===== src/rtl/fifo_mem_ctrl_if.sv =====
// FIFO controller bus: requester handshakes, array ports, output stage.
// slave is the controller side; master is the surrounding system.
interface fifo_mem_ctrl_if #(
   parameter int D_WIDTH    = 8,
   parameter int ADDR_WIDTH = 4
);
   logic                  req0_valid;
   logic [D_WIDTH-1:0]    req0_data;
   logic                  req0_ready;
   logic                  req1_valid;
   logic [D_WIDTH-1:0]    req1_data;
   logic                  req1_ready;
   logic                  mem_w_en;
   logic [ADDR_WIDTH-1:0] mem_w_addr;
   logic [D_WIDTH-1:0]    mem_w_data;
   logic                  mem_r_en;
   logic [ADDR_WIDTH-1:0] mem_r_addr;
   logic [D_WIDTH-1:0]    mem_r_data;
   logic                  out_valid;
   logic [D_WIDTH-1:0]    out_data;
   logic                  out_ready;
   logic [ADDR_WIDTH:0]   count;
   logic                  full;
   logic                  empty;

   modport slave (
      input  req0_valid, req0_data,
      input  req1_valid, req1_data,
      output req0_ready, req1_ready,
      output mem_w_en, mem_w_addr, mem_w_data,
      output mem_r_en, mem_r_addr,
      input  mem_r_data,
      output out_valid, out_data,
      input  out_ready,
      output count, full, empty
   );

   modport master (
      output req0_valid, req0_data,
      output req1_valid, req1_data,
      input  req0_ready, req1_ready,
      input  mem_w_en, mem_w_addr, mem_w_data,
      input  mem_r_en, mem_r_addr,
      output mem_r_data,
      input  out_valid, out_data,
      output out_ready,
      input  count, full, empty
   );
endinterface


===== src/rtl/fifo_mem_ctrl.sv =====
// FIFO controller: round-robin write arbitration, pointers, occupancy
// and a valid/ready output stage fed by a registered-read array.
module fifo_mem_ctrl #(
   parameter int D_WIDTH    = 8,
   parameter int DEPTH      = 16,
   parameter int ADDR_WIDTH = 4
) (
   input  logic           clk,
   input  logic           rst_n,
   input  logic           flush,
   fifo_mem_ctrl_if.slave bus
);
   localparam logic [ADDR_WIDTH:0] FULL_CNT = (ADDR_WIDTH+1)'(DEPTH);

   logic [ADDR_WIDTH:0] wptr;
   logic [ADDR_WIDTH:0] rptr;
   logic [ADDR_WIDTH:0] cnt;
   logic                prio;
   logic                ov_q;
   logic                full_w;
   logic                empty_w;
   logic                g0;
   logic                g1;
   logic                grant;
   logic                r_en;
   logic                both;

   assign cnt     = wptr - rptr;
   assign full_w  = (cnt == FULL_CNT);
   assign empty_w = (wptr == rptr);
   assign both    = bus.req0_valid & bus.req1_valid;

   // Grants and read issue come only from registered state and inputs,
   // and are forced off while reset is held.
   always_comb begin
      g0    = 1'b0;
      g1    = 1'b0;
      r_en  = 1'b0;
      if (rst_n && !full_w && !flush) begin
         g0 = bus.req0_valid & (!bus.req1_valid | !prio);
         g1 = bus.req1_valid & (!bus.req0_valid | prio);
      end
      if (rst_n && !empty_w && !flush)
         r_en = !ov_q | bus.out_ready;
   end

   assign grant = g0 | g1;

   always_ff @(posedge clk or negedge rst_n) begin
      if (!rst_n) begin
         wptr <= '0;
         rptr <= '0;
         prio <= 1'b0;
         ov_q <= 1'b0;
      end else if (flush) begin
         wptr <= '0;
         rptr <= '0;
         ov_q <= 1'b0;
      end else begin
         if (grant)
            wptr <= wptr + 1'b1;
         if (r_en)
            rptr <= rptr + 1'b1;
         if (r_en)
            ov_q <= 1'b1;
         else if (ov_q && bus.out_ready)
            ov_q <= 1'b0;
         // Turn passes only when both requesters contended.
         if (both && grant)
            prio <= g0;
      end
   end

   assign bus.req0_ready = g0;
   assign bus.req1_ready = g1;
   assign bus.mem_w_en   = grant;
   assign bus.mem_w_addr = wptr[ADDR_WIDTH-1:0];
   assign bus.mem_w_data = g0 ? bus.req0_data :
                           g1 ? bus.req1_data : '0;
   assign bus.mem_r_en   = r_en;
   assign bus.mem_r_addr = rptr[ADDR_WIDTH-1:0];
   assign bus.out_valid  = ov_q;
   assign bus.out_data   = bus.mem_r_data;
   assign bus.count      = cnt;
   assign bus.full       = full_w;
   assign bus.empty      = empty_w;
endmodule


===== src/flat_wrapper.sv =====
// flat-port wrapper written by rule: the top's interface ports become plain ports
module fifo_mem_ctrl_flat 
#(
   parameter int D_WIDTH    = 8,
   parameter int DEPTH      = 16,
   parameter int ADDR_WIDTH = 4
)
  (clk, rst_n, flush, bus_req0_valid, bus_req0_data, bus_req1_valid, bus_req1_data, bus_req0_ready, bus_req1_ready, bus_mem_w_en, bus_mem_w_addr, bus_mem_w_data, bus_mem_r_en, bus_mem_r_addr, bus_mem_r_data, bus_out_valid, bus_out_data, bus_out_ready, bus_count, bus_full, bus_empty);
  fifo_mem_ctrl_if #(.D_WIDTH(D_WIDTH), .ADDR_WIDTH(ADDR_WIDTH)) bus_i ();
  input  logic clk;
  input  logic rst_n;
  input  logic flush;
  input wire logic [$bits(bus_i.req0_valid)-1:0] bus_req0_valid;
  input wire logic [$bits(bus_i.req0_data)-1:0] bus_req0_data;
  input wire logic [$bits(bus_i.req1_valid)-1:0] bus_req1_valid;
  input wire logic [$bits(bus_i.req1_data)-1:0] bus_req1_data;
  output wire logic [$bits(bus_i.req0_ready)-1:0] bus_req0_ready;
  output wire logic [$bits(bus_i.req1_ready)-1:0] bus_req1_ready;
  output wire logic [$bits(bus_i.mem_w_en)-1:0] bus_mem_w_en;
  output wire logic [$bits(bus_i.mem_w_addr)-1:0] bus_mem_w_addr;
  output wire logic [$bits(bus_i.mem_w_data)-1:0] bus_mem_w_data;
  output wire logic [$bits(bus_i.mem_r_en)-1:0] bus_mem_r_en;
  output wire logic [$bits(bus_i.mem_r_addr)-1:0] bus_mem_r_addr;
  input wire logic [$bits(bus_i.mem_r_data)-1:0] bus_mem_r_data;
  output wire logic [$bits(bus_i.out_valid)-1:0] bus_out_valid;
  output wire logic [$bits(bus_i.out_data)-1:0] bus_out_data;
  input wire logic [$bits(bus_i.out_ready)-1:0] bus_out_ready;
  output wire logic [$bits(bus_i.count)-1:0] bus_count;
  output wire logic [$bits(bus_i.full)-1:0] bus_full;
  output wire logic [$bits(bus_i.empty)-1:0] bus_empty;
  assign bus_i.req0_valid = bus_req0_valid;
  assign bus_i.req0_data = bus_req0_data;
  assign bus_i.req1_valid = bus_req1_valid;
  assign bus_i.req1_data = bus_req1_data;
  assign bus_req0_ready = bus_i.req0_ready;
  assign bus_req1_ready = bus_i.req1_ready;
  assign bus_mem_w_en = bus_i.mem_w_en;
  assign bus_mem_w_addr = bus_i.mem_w_addr;
  assign bus_mem_w_data = bus_i.mem_w_data;
  assign bus_mem_r_en = bus_i.mem_r_en;
  assign bus_mem_r_addr = bus_i.mem_r_addr;
  assign bus_i.mem_r_data = bus_mem_r_data;
  assign bus_out_valid = bus_i.out_valid;
  assign bus_out_data = bus_i.out_data;
  assign bus_i.out_ready = bus_out_ready;
  assign bus_count = bus_i.count;
  assign bus_full = bus_i.full;
  assign bus_empty = bus_i.empty;
  fifo_mem_ctrl #(.D_WIDTH(D_WIDTH), .DEPTH(DEPTH), .ADDR_WIDTH(ADDR_WIDTH)) u_core (.clk(clk), .rst_n(rst_n), .flush(flush), .bus(bus_i));
endmodule

===== config.mk =====
export PLATFORM = ihp-sg13g2
export DESIGN_NAME = fifo_mem_ctrl_flat
export DESIGN_NICKNAME = d
export VERILOG_FILES = /design/src/rtl/fifo_mem_ctrl_if.sv /design/src/rtl/fifo_mem_ctrl.sv /design/src/flat_wrapper.sv
export SDC_FILE = /design/constraint.sdc
export NUM_CORES = 1
export LEC_CHECK = 0
export ABC_CLOCK_PERIOD_IN_PS = 1600
export BUFFER_PORTS_ARGS = -buffer_cell sg13g2_buf_2
export CORE_AREA = 20 20 83 86
export CTS_BUF_LIST = sg13g2_buf_2 sg13g2_buf_4 sg13g2_buf_8
export DETAILED_ROUTE_END_ITERATION = 10
export DIE_AREA = 0 0 103 106
export PLACE_DENSITY_LB_ADDON = 0.2
export SLEW_MARGIN = 20
export SYNTH_ARGS = -nofsm -noshare
export SYNTH_HDL_FRONTEND = slang
export SYNTH_SLANG_ARGS = --single-unit

===== constraint.sdc =====
create_clock -name clk -period 1.6 [get_ports clk]
set_clock_uncertainty 0.2 [all_clocks]
set_input_delay 0.24 -clock clk [delete_from_list [all_inputs] [get_ports clk]]
set_output_delay 0.24 -clock clk [all_outputs]
set_load 0.005 [all_outputs]

# Word level (Yosys, flattened, before mapping)
# Index checks and enable logic that the tools add are counted.
[word_totals] register_bits=12 latch_bits=0 ramBits=0 rom_bits=0 word_cells=46 mem_count=0
[classes] addsub=3 n_mul=0 div_mod_pow=0 n_lt_le_gt_ge=0 eq_ne=2 n_shift=0 n_mux=12 bitwise_logic=8 reduce_logical=17
[ops] operator="two-way mux 5 bit" n=4
[ops] operator="two-way mux 8 bit" n=2
[ops] operator="adder 5 x 1 -> 5 bit, second input constant" n=2
[ops] operator="zero test 1 bit" n=7
[ops] operator="logical AND 1 bit" n=6
[ops] operator="two-way mux 1 bit" n=6
[ops] operator="equality test 5 bit" n=1
[ops] operator="equality test 5 bit, second input constant" n=1
[ops] operator="subtractor 5 bit" n=1
[ops] operator="bitwise OR 1 bit" n=4
[ops] operator="nonzero test 2 bit" n=2
[ops] operator="AND 1 bit" n=3
[ops] operator="nonzero test 3 bit" n=1
[ops] operator="AND reduction 2 bit" n=1
[ops] operator="inverter 1 bit" n=1

# Longest topological paths before layout
# Gate-level depths: netlist of the first run.
[depth] depth_word=9 mapped_depth=7 mapped_depth_nobuf=7

# Worst setup path before layout of the first run
# Ideal clock, no wire load.
[synth_timing] path_kind="register to register" from="register u_core.rptr[1]" to="register u_core.rptr[4]" arrival_time_ps=1103 t_required_ps=1282 path_slack_ps=179 path_stages_with_launch=8 path_buffers=0 period_less_slack_ps=1421 cell_sequence="dfrbpq_1 -> nor2b_1 -> o21ai_1 -> a21oi_2 -> xnor2_1 -> a21oi_2 -> nand4_1 -> mux2_1"
[synth_between] elab_chain_len=6 elab_cells_between_ends=9 cone_classes="add/sub: 1; eq/ne: 1; mux: 3; reduce/logical: 4"
[synth_lines] item="from (decl)" line="fifo_mem_ctrl.sv:16" rtl="logic [ADDR_WIDTH:0] rptr;"
[synth_lines] item="from (signal assigned)" line="fifo_mem_ctrl.sv:63" rtl="rptr <= rptr + 1'b1;"
[synth_lines] item="parallel branches: the longest is 6 deep, another holds adder 5 x 1 -> 5 bit"
# Several ways; the timed one is not identified. The select of a mux whose other input is x is not followed.
# A chain may end at the register's enable or synchronous reset.

# Final worst setup path of the first run
[layout_timing] from="register u_core.rptr[0]" to="output bus_count[3]"
[layout_between] elab_chain_len=1
[layout_lines] item="subtractor 5 bit" line="fifo_mem_ctrl.sv:28" rtl="assign cnt = wptr - rptr;"
[layout_lines] item="to (decl)" line="flat_wrapper.sv:28" rtl="output wire logic [$bits(bus_i.count)-1:0] bus_count;"
# No other way between the ends.

==> impl_metrics.py, run 1 <==
metrics = {
    "critical_path": {
        "worstPathArrival_ns": 1.18,
        "r2r-end": "u_core.rptr[4]",
        "reg2reg_slack_ns": 0.02,
        "cp.required_ns": 1.16,
        "crit_path_max_fanout": 5,
        "crit_type": "flip-flop to primary output",
        "worstSetupStartpointType": "flip-flop",
        "crit_path_end_kind": "primary output",
        "ff2ff_path_depth": 8,
        "r2r-start": "u_core.rptr[0]",
    },
    "synth": {
        "avgSynthCellArea_um2": 13.20,
        "synth_top_area_share_pct": 35.07,
        "ys.warnings.count": 1,
        "syn_area_mm2": 0.001677,
        "synth_largest_area_cell": "dfrbpq_1",
        "synth_seq_area_share_pct": 35.07,
        "synthCells": 127,
        "synth_nets": 157,
        "synth.area.top_cells": "dfrbpq_1 (35%), xnor2_1 (10%), nor2_1 (9.1%)",
        "synth_flop_cell": "dfrbpq_1",
        "yosysMostFrequentCell": "nor2_1",
        "yosys_register_bits": 12,
        "synth.distinct_cells": 20,
        "ys_top_cells_by_count": "nor2_1 (21), buf_1 (18), dfrbpq_1 (12), xnor2_1 (12), inv_1 (9)",
    },
    "final_layout": {
        "stdcell_count": 187,
        "synthToLayoutAreaGrowth_pct": 37.55,
        "antenna_cells": 0,
        "drive_gt1_share_pct": 44.39,
        "fin_nets": 219,
    },
    "worst_hold_path": {
        "hold_end": "u_core.wptr[0]",
        "min-delay-path-class": "input pin to flip-flop",
        "hp-start": "flush",
        "hold_path_depth": 2,
    },
    "power_and_ir_drop": {
        "internal_power_uw": 579.8,
        "switching_share_pct": 24.37,
        "cellPowerDensity_mw_per_mm2": 332.5,
        "clock_power_share_pct": 13.3,
        "cellLeakagePower_uw": 0.1026,
        "power_uw": 766.7,
        "vdd_ir_drop_max_mv": 3.470,
        "p_comb_share_pct": 28.4,
        "p_sw_uw": 186.8,
        "power_frac_seq_pct": 58.3,
    },
    "cts": {
        "root_buffer": "buf_2",
        "cts_tree": "built",
        "cts_sinks": 12,
        "cts_made_buffers": 3,
        "clk_pin_slew_worst_paths_ns": 0.07,
        "cts_max_level": 1,
        "clk_path_buf_depth": 2,
        "clk_latency_ns": 0.17,
    },
    "global_route": {
        "antenna_found_initial": 0,
        "first_global_vias": 1011,
        "grtUsageTotal_pct": 5.539,
        "grt-ovfl-total": 0,
        "grt_max_degree": 9,
        "grt_pass1_wl_mm": 6.559,
    },
    "sta": {
        "fin_ws_ns": -0.01914,
        "setup_viol": 1,
        "rsz0062_at_grt": "yes",
        "worst_pin_slew_ns": 0.2322,
        "drv_slew": 0,
        "final_hold_viol_count": 0,
        "whs_ns": 0.05665,
        "maxSlewHeadroom_pct": 90.74,
        "fmax_mhz": 617.6,
        "period_needed_ns": 1.619,
        "post-route-period-util_pct": 101.2,
        "fanout_violations": 0,
    },
    "placement": {
        "place_hpwl_mm": 3.525,
        "numPortBuffers": 49,
        "place_inst": 169,
        "gp_congestion": 0.5432,
    },
    "drt": {
        "vias_per_cell": 5.620,
        "wire_per_inst_um": 24.65,
        "first_iter_violations": 82,
        "antenna_left": 0,
        "drt-total-wl_mm": 4.610,
        "vias": 1051,
        "drc": 0,
        "drt_pass1_iterations": 4,
    },
    "floorplan": {
        "num_tap_cells": 0,
        "core_area_mm2": 0.003774,
        "rows": 16,
        "die_x_um": 103,
        "io_pins": 66,
        "start_util_pct": 44.42,
        "die_y_um": 106,
        "die-area_mm2": 0.01092,
    },
    "status": {
        "violations": "negative setup slack",
        "status": "finished, violations left",
    },
    "flow_run": {
        "maxCapViolations": 0,
    },
}
## layer usage
| metal | up-vias | wire [µm] | GRT usage (%) |
|---|---|---|---|
| Metal5 | - | 0 | 0 |
| Metal4 | 0 | 158 | 0.1839 |
| Metal3 | 41 | 1839 | 8.361 |
| Metal2 | 482 | 2611 | 14.57 |
| Metal1 | 528 | - | - |
## worst max-delay path by stage
stage / startpoint / depth (start not counted) / to / slack [ns]
final: u_core.rptr[0] / 7 / bus_count[3] / -0.02
after global routing: u_core.wptr[0] / 7 / bus_mem_w_en / -0.11
after CTS: u_core.rptr[1] / 7 / bus_mem_w_data[1] / 0.005
after detailed placement: u_core.rptr[0] / 8 / u_core.rptr[0] / 0.06
after global placement: u_core.rptr[0] / 7 / u_core.rptr[4] / 0.13
after floorplan: u_core.rptr[1] / 7 / u_core.rptr[4] / 0.18
## metrics by stage
stage / cell area (µm²) / setup WS, ns / util [%] / setup TNS, ns
floorplan: 1677 / 0.1785 / - / 0
global placement: 2087 / 0.1311 / 55.29 / 0
detailed placement: 2087 / 0.06074 / 55.29 / 0
CTS: 2157 / 0.005359 / 57.16 / 0
global route: 2306 / -0.1140 / 61.11 / -1.580
finish: 2306 / -0.01914 / 61.11 / -0.01914
## logic make-up after synthesis
family / Yosys count / share of synthesized area (%)
XOR/XNOR: 18 / 15.59
AND/OR/NAND/NOR: 48 / 23.60
flip-flops: 12 / 35.07
buffers and inverters: 27 / 10.72
multiplexers: 3 / 3.247
AO/OA/AOI/OAI: 19 / 11.78
## layout by cell type (no fill, tap or decap), types with 2 or more instances in the layout
cell,Yosys,final
a22oi_1,8,8
xnor2_1,12,12
nor2_2,0,9
a21oi_1,6,2
dfrbpq_1,12,5
nor2_1,21,12
nor2b_1,6,6
inv_1,9,8
nand2_1,6,6
xor2_1,6,6
nand3_1,4,4
and2_1,2,2
o21ai_1,3,3
nand2b_1,4,3
nor3_1,2,2
mux2_1,3,3
dfrbpq_2,0,7
a21oi_2,2,6
buf_1,18,20
buf_2,0,57
## final cells by class
type,instances,area [µm²]
Fill cell,222,1468
Multi-Input combinational cell,88,968.9
Clock buffer,3,27.22
Inverter,9,50.80
Sequential cell,12,600.6
Timing Repair Buffer,75,658.6
## worst max-delay path: stages, from the launching register on
cell,delay (ns)
dfrbpq_2,0.22
nor2b_2,0.10
o21ai_1,0.14
a21oi_2,0.11
xnor2_1,0.19
buf_2,0.14
inv_2,0.03
buf_2,0.07
## state kept, by name, summed over array words and instances (netlist names)
name and cells:
u_core.rptr 5, u_core.wptr 5, u_core.bus.out_valid 1, u_core.prio 1
## power groups by stage
stage,sequential [µW],combinational [µW],clock (µW)
6_report,447,217,102
5_1_grt,448,241,116
4_1_cts,449,191,105
3_5_place_dp,455,186,0
3_3_place_gp,453,185,0
2_1_floorplan,452,103,0
## repair_timing
| item | 4_1_cts | 5_1_grt |
|---|---|---|
| setup buffers | 4 | 11 |
| pin swaps | 3 | 15 |
| setup endpoints to repair | 15 | 18 |
| resized for setup | 6 | 21 |
| hold buffers | 0 | 0 |
Note: power is estimated with default switching activity, not from simulation.
==> run 2, diff against run 1 <==
--- a/config.mk
+++ b/config.mk
@@ -7,12 +7,15 @@
 export LEC_CHECK = 0
 export ABC_CLOCK_PERIOD_IN_PS = 1600
 export BUFFER_PORTS_ARGS = -buffer_cell sg13g2_buf_2
-export CORE_AREA = 20 20 83 86
+export CELL_PAD_IN_SITES_DETAIL_PLACEMENT = 1
+export CELL_PAD_IN_SITES_GLOBAL_PLACEMENT = 1
+export CORE_MARGIN = 20
+export CORE_UTILIZATION = 32
 export CTS_BUF_LIST = sg13g2_buf_2 sg13g2_buf_4 sg13g2_buf_8
 export DETAILED_ROUTE_END_ITERATION = 10
-export DIE_AREA = 0 0 103 106
 export PLACE_DENSITY_LB_ADDON = 0.2
 export SLEW_MARGIN = 20
 export SYNTH_ARGS = -nofsm -noshare
 export SYNTH_HDL_FRONTEND = slang
 export SYNTH_SLANG_ARGS = --single-unit
+export TNS_END_PERCENT = 5
==> run 2 against run 1 <==
Against the previous run:
- power is 5.9% higher
- final cell count is 2.7% higher
- the flow now finishes without violations
- sequential power is 0.9% higher
- fmax is 1.7% higher
- global-route usage is 0.16 points lower
==> impl_metrics.py, run 2 (synthesis results as in run 1) <==
metrics = {
    "global_route": {
        "grt_pass1_wl_mm": 7.264,
        "antenna_found_initial": 0,
        "first_global_vias": 1048,
        "grt-ovfl-total": 0,
        "grtUsageTotal_pct": 5.381,
        "grt_max_degree": 9,
    },
    "drt": {
        "dr_wl_metal4_um": 116,
        "wl_metal3_mm": 1.932,
        "drc": 0,
        "drt_pass1_iterations": 4,
        "drt-total-wl_mm": 4.985,
        "vias": 1008,
        "highest_layer": "Metal4",
        "antenna_left": 0,
        "metal2Wirelength_mm": 2.936,
        "wire_per_inst_um": 25.96,
        "vias_per_cell": 5.250,
        "first_iter_violations": 76,
    },
    "critical_path": {
        "crit_path_end_kind": "primary output",
        "worstPathArrival_ns": 1.15,
        "worstSetupStartpointType": "flip-flop",
        "cp.required_ns": 1.16,
        "crit_type": "flip-flop to primary output",
        "crit_path_max_fanout": 6,
    },
    "sta": {
        "fanout_violations": 0,
        "post-route-period-util_pct": 99.51,
        "whs_ns": 0.06664,
        "drv_slew": 0,
        "maxSlewHeadroom_pct": 90.83,
        "period_needed_ns": 1.592,
        "fmax_mhz": 628.1,
        "final_hold_viol_count": 0,
        "setup_viol": 0,
        "fin_ws_ns": 0.007912,
        "rsz0062_at_grt": "yes",
        "worst_pin_slew_ns": 0.2300,
    },
    "placement": {
        "place_hpwl_mm": 3.841,
        "gp_congestion": 0.5311,
        "dp_slack_ns": -0.001788,
        "place_inst": 171,
        "numPortBuffers": 49,
    },
    "cts": {
        "hold_buffers": 0,
        "clk_path_buf_depth": 2,
        "cts_tree": "built",
        "clk_pin_slew_worst_paths_ns": 0.05,
        "root_buffer": "buf_4",
        "clk_latency_ns": 0.18,
        "cts_sinks": 12,
        "cts_made_buffers": 3,
        "cts_max_level": 1,
    },
    "final_layout": {
        "stdcell_count": 192,
        "antenna_cells": 0,
        "fin_util_pct": 47.96,
        "final_cell_mix": "buf_2 (52), buf_1 (26), nor2_1 (16), xnor2_1 (12), inv_1 (9)",
        "multi_input_area_um2": 948.9,
        "synthToLayoutAreaGrowth_pct": 40.15,
        "regArea_um2": 600.6,
        "final_common_cell": "buf_2",
        "largestRegisters": "u_core.rptr x5, u_core.wptr x5",
        "n_fill_cell": 380,
        "fin_nets": 224,
        "drive_gt1_share_pct": 39.58,
    },
    "power_and_ir_drop": {
        "cellPowerDensity_mw_per_mm2": 345.5,
        "vdd_ir_drop_max_mv": 2.347,
        "cellLeakagePower_uw": 0.1509,
        "power_uw": 811.9,
    },
    "floorplan": {
        "die_x_um": 112.4,
        "num_tap_cells": 0,
        "rows": 18,
        "io_pins": 66,
        "start_util_pct": 34.22,
        "die-area_mm2": 0.01263,
        "core_area_mm2": 0.004899,
        "die_y_um": 112.4,
    },
    "flow_run": {
        "maxCapViolations": 0,
    },
    "status": {
        "status": "completed",
    },
    "worst_hold_path": {
        "min-delay-path-class": "input pin to async pin",
    },
}
-- run 2: changes by cell type in the layout (fill, tap and decap cells not counted) --
cell / change
nor2_1: +4
buf_4: +3
inv_1: +1
a21oi_2: -1
a21oi_1: +1
nor2_2: -4
buf_8: +1
buf_1: +6
buf_2: -5
inv_2: -1
-- run 2: area by class of cell --
class                           instances  share of cell area, %
Clock buffer                            3                  1.853
Inverter                                9                  2.085
Multi-Input combinational cell         88                  40.39
Timing Repair Buffer                   80                  30.12
Sequential cell                        12                  25.56
-- run 2: worst max-delay path: stages (launching register included) --
cell and delay [ns]:
dfrbpq_2 0.23, xnor2_1 0.12, nand3_1 0.16, buf_1 0.11, buf_1 0.07, nor2_2 0.10
and2_1 0.11, buf_2 0.07
-- run 2: layer usage --
layer,GRT usage (%),vias up
Metal1,-,537
Metal2,14.74,449
Metal3,7.646,22
Metal4,0.1167,0
Metal5,0,-
-- run 2: final timing paths --
check | startpoint | end | slack [ns] | cells after the start
max | u_core.wptr[0] | bus_empty | 0.008 | 7
min | rst_n | u_core.prio | 0.07 | 1
max reg2reg | u_core.rptr[0] | u_core.rptr[4] | 0.10 | 8
min reg2reg | u_core.bus.out_valid | u_core.bus.out_valid | 0.13 | 2
max in group asynchronous | rst_n | u_core.rptr[2] | 0.90 | 2
min in group clk | bus_out_ready | u_core.bus.out_valid | 0.08 | 3
-- run 2: metrics by stage --
step	TNS [ns]	cell area [µm²]
after floorplan	0	1677
after global placement	0	2085
after detailed placement	-0.001788	2085
after CTS	0	2195
after global routing	-0.7210	2350
final	0	2350
-- run 2: power by group --
part	switching [µW]	total (µW)	internal, µW
clock	69.7	139	69.2
combinational	110	222	112
sequential	12.2	451	439
-- run 2: what timing repair did --
| item | in CTS | in global routing |
|---|---|---|
| gates resized for setup | 8 | 15 |
| pin swaps | 6 | 13 |
| setup endpoints to repair | 15 | 17 |
| setup buffers | 6 | 12 |
==> run 3, diff against run 2 <==
--- a/config.mk
+++ b/config.mk
@@ -5,12 +5,11 @@
 export SDC_FILE = /design/constraint.sdc
 export NUM_CORES = 1
 export LEC_CHECK = 0
-export ABC_CLOCK_PERIOD_IN_PS = 1600
 export BUFFER_PORTS_ARGS = -buffer_cell sg13g2_buf_2
 export CELL_PAD_IN_SITES_DETAIL_PLACEMENT = 1
 export CELL_PAD_IN_SITES_GLOBAL_PLACEMENT = 1
 export CORE_MARGIN = 20
-export CORE_UTILIZATION = 32
+export CORE_UTILIZATION = 29
 export CTS_BUF_LIST = sg13g2_buf_2 sg13g2_buf_4 sg13g2_buf_8
 export DETAILED_ROUTE_END_ITERATION = 10
 export PLACE_DENSITY_LB_ADDON = 0.2
==> constraint.sdc (replaced) <==
create_clock -name clk -period 1.4 [get_ports clk]
set_clock_uncertainty 0.2 [all_clocks]
set_input_delay 0.21 -clock clk [delete_from_list [all_inputs] [get_ports clk]]
set_output_delay 0.21 -clock clk [all_outputs]
set_load 0.005 [all_outputs]
==> run 3 against run 2 <==
Against the previous run:
- the run now ends with negative setup slack unresolved
- final cell count up 5.2%
- count of clock-buffer cells in the layout rose by 1
- clock power grew 23%
- combinational power grew 13%
- global-route usage decreased by 0.46 points
- via count up 0.99%
- critical path depth grew 1
- die area increased by 6.6%
- setup slack lost 0.15 ns
- wire length fell by 4.4%
- first-iteration DRC count is 58% lower
- critical path type is now flip-flop to flip-flop
- largest power group unchanged
- highest routed layer unchanged
==> impl_metrics.py, run 3 (synthesis results as in run 1) <==
metrics = {
    "power_and_ir_drop": {
        "p_comb_share_pct": 26.8,
        "power_frac_seq_pct": 54.8,
        "p_sw_uw": 212.6,
        "cellPowerDensity_mw_per_mm2": 386.6,
        "switching_share_pct": 22.82,
        "clock_power_share_pct": 18.4,
        "power_uw": 931.6,
        "cellLeakagePower_uw": 0.1788,
        "internal_power_uw": 718.8,
        "vdd_ir_drop_max_mv": 3.893,
    },
    "final_layout": {
        "final_cell_mix": "buf_2 (54), buf_1 (35), nor2_1 (18), xnor2_1 (12), inv_1 (9)",
        "final_common_cell": "buf_2",
        "stdcell_count": 202,
        "drive_gt1_share_pct": 37.13,
        "final_area_mm2": 0.002410,
        "largestRegisters": "u_core.rptr x5, u_core.wptr x5",
        "antenna_cells": 0,
        "fin_nets": 233,
        "synthToLayoutAreaGrowth_pct": 43.72,
    },
    "critical_path": {
        "ff2ff_path_depth": 8,
        "worstSetupStartpointType": "flip-flop",
        "r2r-start": "u_core.rptr[1]",
        "crit_top_cell": "a21oi_2",
        "r2r-end": "u_core.rptr[4]",
        "crit_type": "flip-flop to flip-flop",
        "cp.required_ns": 1.26,
        "slowest_delay_ns": 0.20,
        "reg2reg_slack_ns": -0.15,
        "crit_path_max_fanout": 4,
        "crit_path_end_kind": "flip-flop",
        "worstPathArrival_ns": 1.41,
        "crit_path_top_delay_cell": "dfrbpq_2",
        "crit_chain": "nor2b_1 > o21ai_1 > a21oi_2 > xnor2_1 > buf_1 > a21oi_2 > nand4_1 > mux2_1",
        "worst-path-buf-inv": 1,
        "cpLargestDelayFamily": "compound AO/OA/AOI/OAI gates",
    },
    "global_route": {
        "grt_pass1_wl_mm": 7.423,
        "first_global_vias": 1114,
        "grt-ovfl-total": 0,
        "grtUsageTotal_pct": 4.919,
        "antenna_found_initial": 0,
        "grt_max_degree": 9,
    },
    "floorplan": {
        "rows": 19,
        "start_util_pct": 30.78,
        "die_x_um": 116.0,
        "core_area_mm2": 0.005447,
        "io_pins": 66,
        "num_tap_cells": 0,
        "die_y_um": 116.0,
        "die-area_mm2": 0.01346,
    },
    "placement": {
        "placed_area_mm2": 0.002212,
        "gp_congestion": 0.5470,
        "place_hpwl_mm": 4.043,
        "place_inst": 186,
        "dp_slack_ns": -0.1002,
        "numPortBuffers": 49,
    },
    "cts": {
        "cts_made_buffers": 3,
        "root_buffer": "buf_4",
        "clk_path_buf_depth": 2,
        "clk_latency_ns": 0.17,
        "cts_max_level": 1,
        "clk_pin_slew_worst_paths_ns": 0.05,
        "cts_sinks": 12,
        "hold_buffers": 0,
        "cts_tree": "built",
    },
    "flow_run": {
        "maxCapViolations": 0,
    },
    "sta": {
        "fmax_mhz": 647.2,
        "fin_ws_ns": -0.1452,
        "drv_slew": 0,
        "rsz0062_at_grt": "yes",
        "period_needed_ns": 1.545,
        "setup_viol": 19,
        "final_hold_viol_count": 0,
        "whs_ns": 0.05547,
        "post-route-period-util_pct": 110.4,
        "maxSlewHeadroom_pct": 92.27,
        "fanout_violations": 0,
        "worst_pin_slew_ns": 0.1939,
    },
    "drt": {
        "first_iter_violations": 32,
        "vias_per_cell": 5.040,
        "drc": 0,
        "wire_per_inst_um": 23.60,
        "metal2Wirelength_mm": 2.786,
        "drt_pass1_iterations": 4,
        "vias": 1018,
        "wl_metal3_mm": 1.929,
        "drt-total-wl_mm": 4.767,
        "antenna_left": 0,
        "dr_wl_metal4_um": 51,
    },
    "status": {
        "violations": "negative setup slack",
        "status": "finished, violations left",
    },
    "worst_hold_path": {
        "hp-start": "bus_out_ready",
        "min-delay-path-class": "input pin to flip-flop",
        "hold_path_depth": 3,
        "hold_end": "u_core.bus.out_valid",
    },
}
run 3: cell types whose count changed in the layout (fill, tap and decap cells not counted), moves of 2 or more:
cell	before	now
dfrbpq_1	5	7
nor2_2	5	3
nor2_1	16	18
buf_1	26	35
buf_2	52	54
dfrbpq_2	7	5
run 3: metrics by stage:
stage	util (%)	TNS, ns
after floorplan	-	0
after global placement	40.61	-0.1611
after detailed placement	40.61	-0.3306
after CTS	43.27	-2.751
after global routing	44.24	-4.242
final	44.24	-2.070
run 3: metal layers:
layer	vias to the layer above	part of all wire [%]	GRT usage, %
Metal1	555	-	-
Metal2	449	58	13.13
Metal3	14	40	7.240
Metal4	0	1.1	0.07005
Metal5	-	0	0
run 3: power by group through the flow:
stage,registers (µW),clock network (µW),logic (µW)
after CTS,511,181,247
after global routing,513,193,280
after global placement,516,0,229
after floorplan,517,0,117
final,511,171,250
after detailed placement,517,0,235
run 3: worst max-delay path by stage:
| stage | from | end | slack [ns] | depth (start not counted) |
|---|---|---|---|---|
| floorplan | u_core.rptr[0] | u_core.rptr[4] | 0.01 | 7 |
| global placement | u_core.wptr[4] | u_core.wptr[4] | -0.07 | 8 |
| detailed placement | u_core.rptr[4] | u_core.wptr[4] | -0.10 | 8 |
| CTS | u_core.rptr[0] | bus_count[4] | -0.16 | 8 |
| global route | u_core.rptr[1] | u_core.rptr[4] | -0.27 | 8 |
| finish | u_core.rptr[1] | u_core.rptr[4] | -0.15 | 8 |
run 3: worst min-delay path, stage by stage:
cell	delay (ns)
buf_2	0.05
nand2b_1	0.08
o21ai_1	0.06
run 3: final cells by class:
type                    count  area (µm²)
fillers                   435        3037
multi-input cells          88       952.6
repair buffers             89       758.4
flip-flops and latches     12       596.9
clock buffers               4       52.62
inverters                   9       48.99
run 3: timing repair:
action | CTS | global route
gates cloned | 0 | 0
setup endpoints to repair | 23 | 27
pin swaps | 8 | 16
resized for setup | 11 | 6
setup buffers | 8 | 4
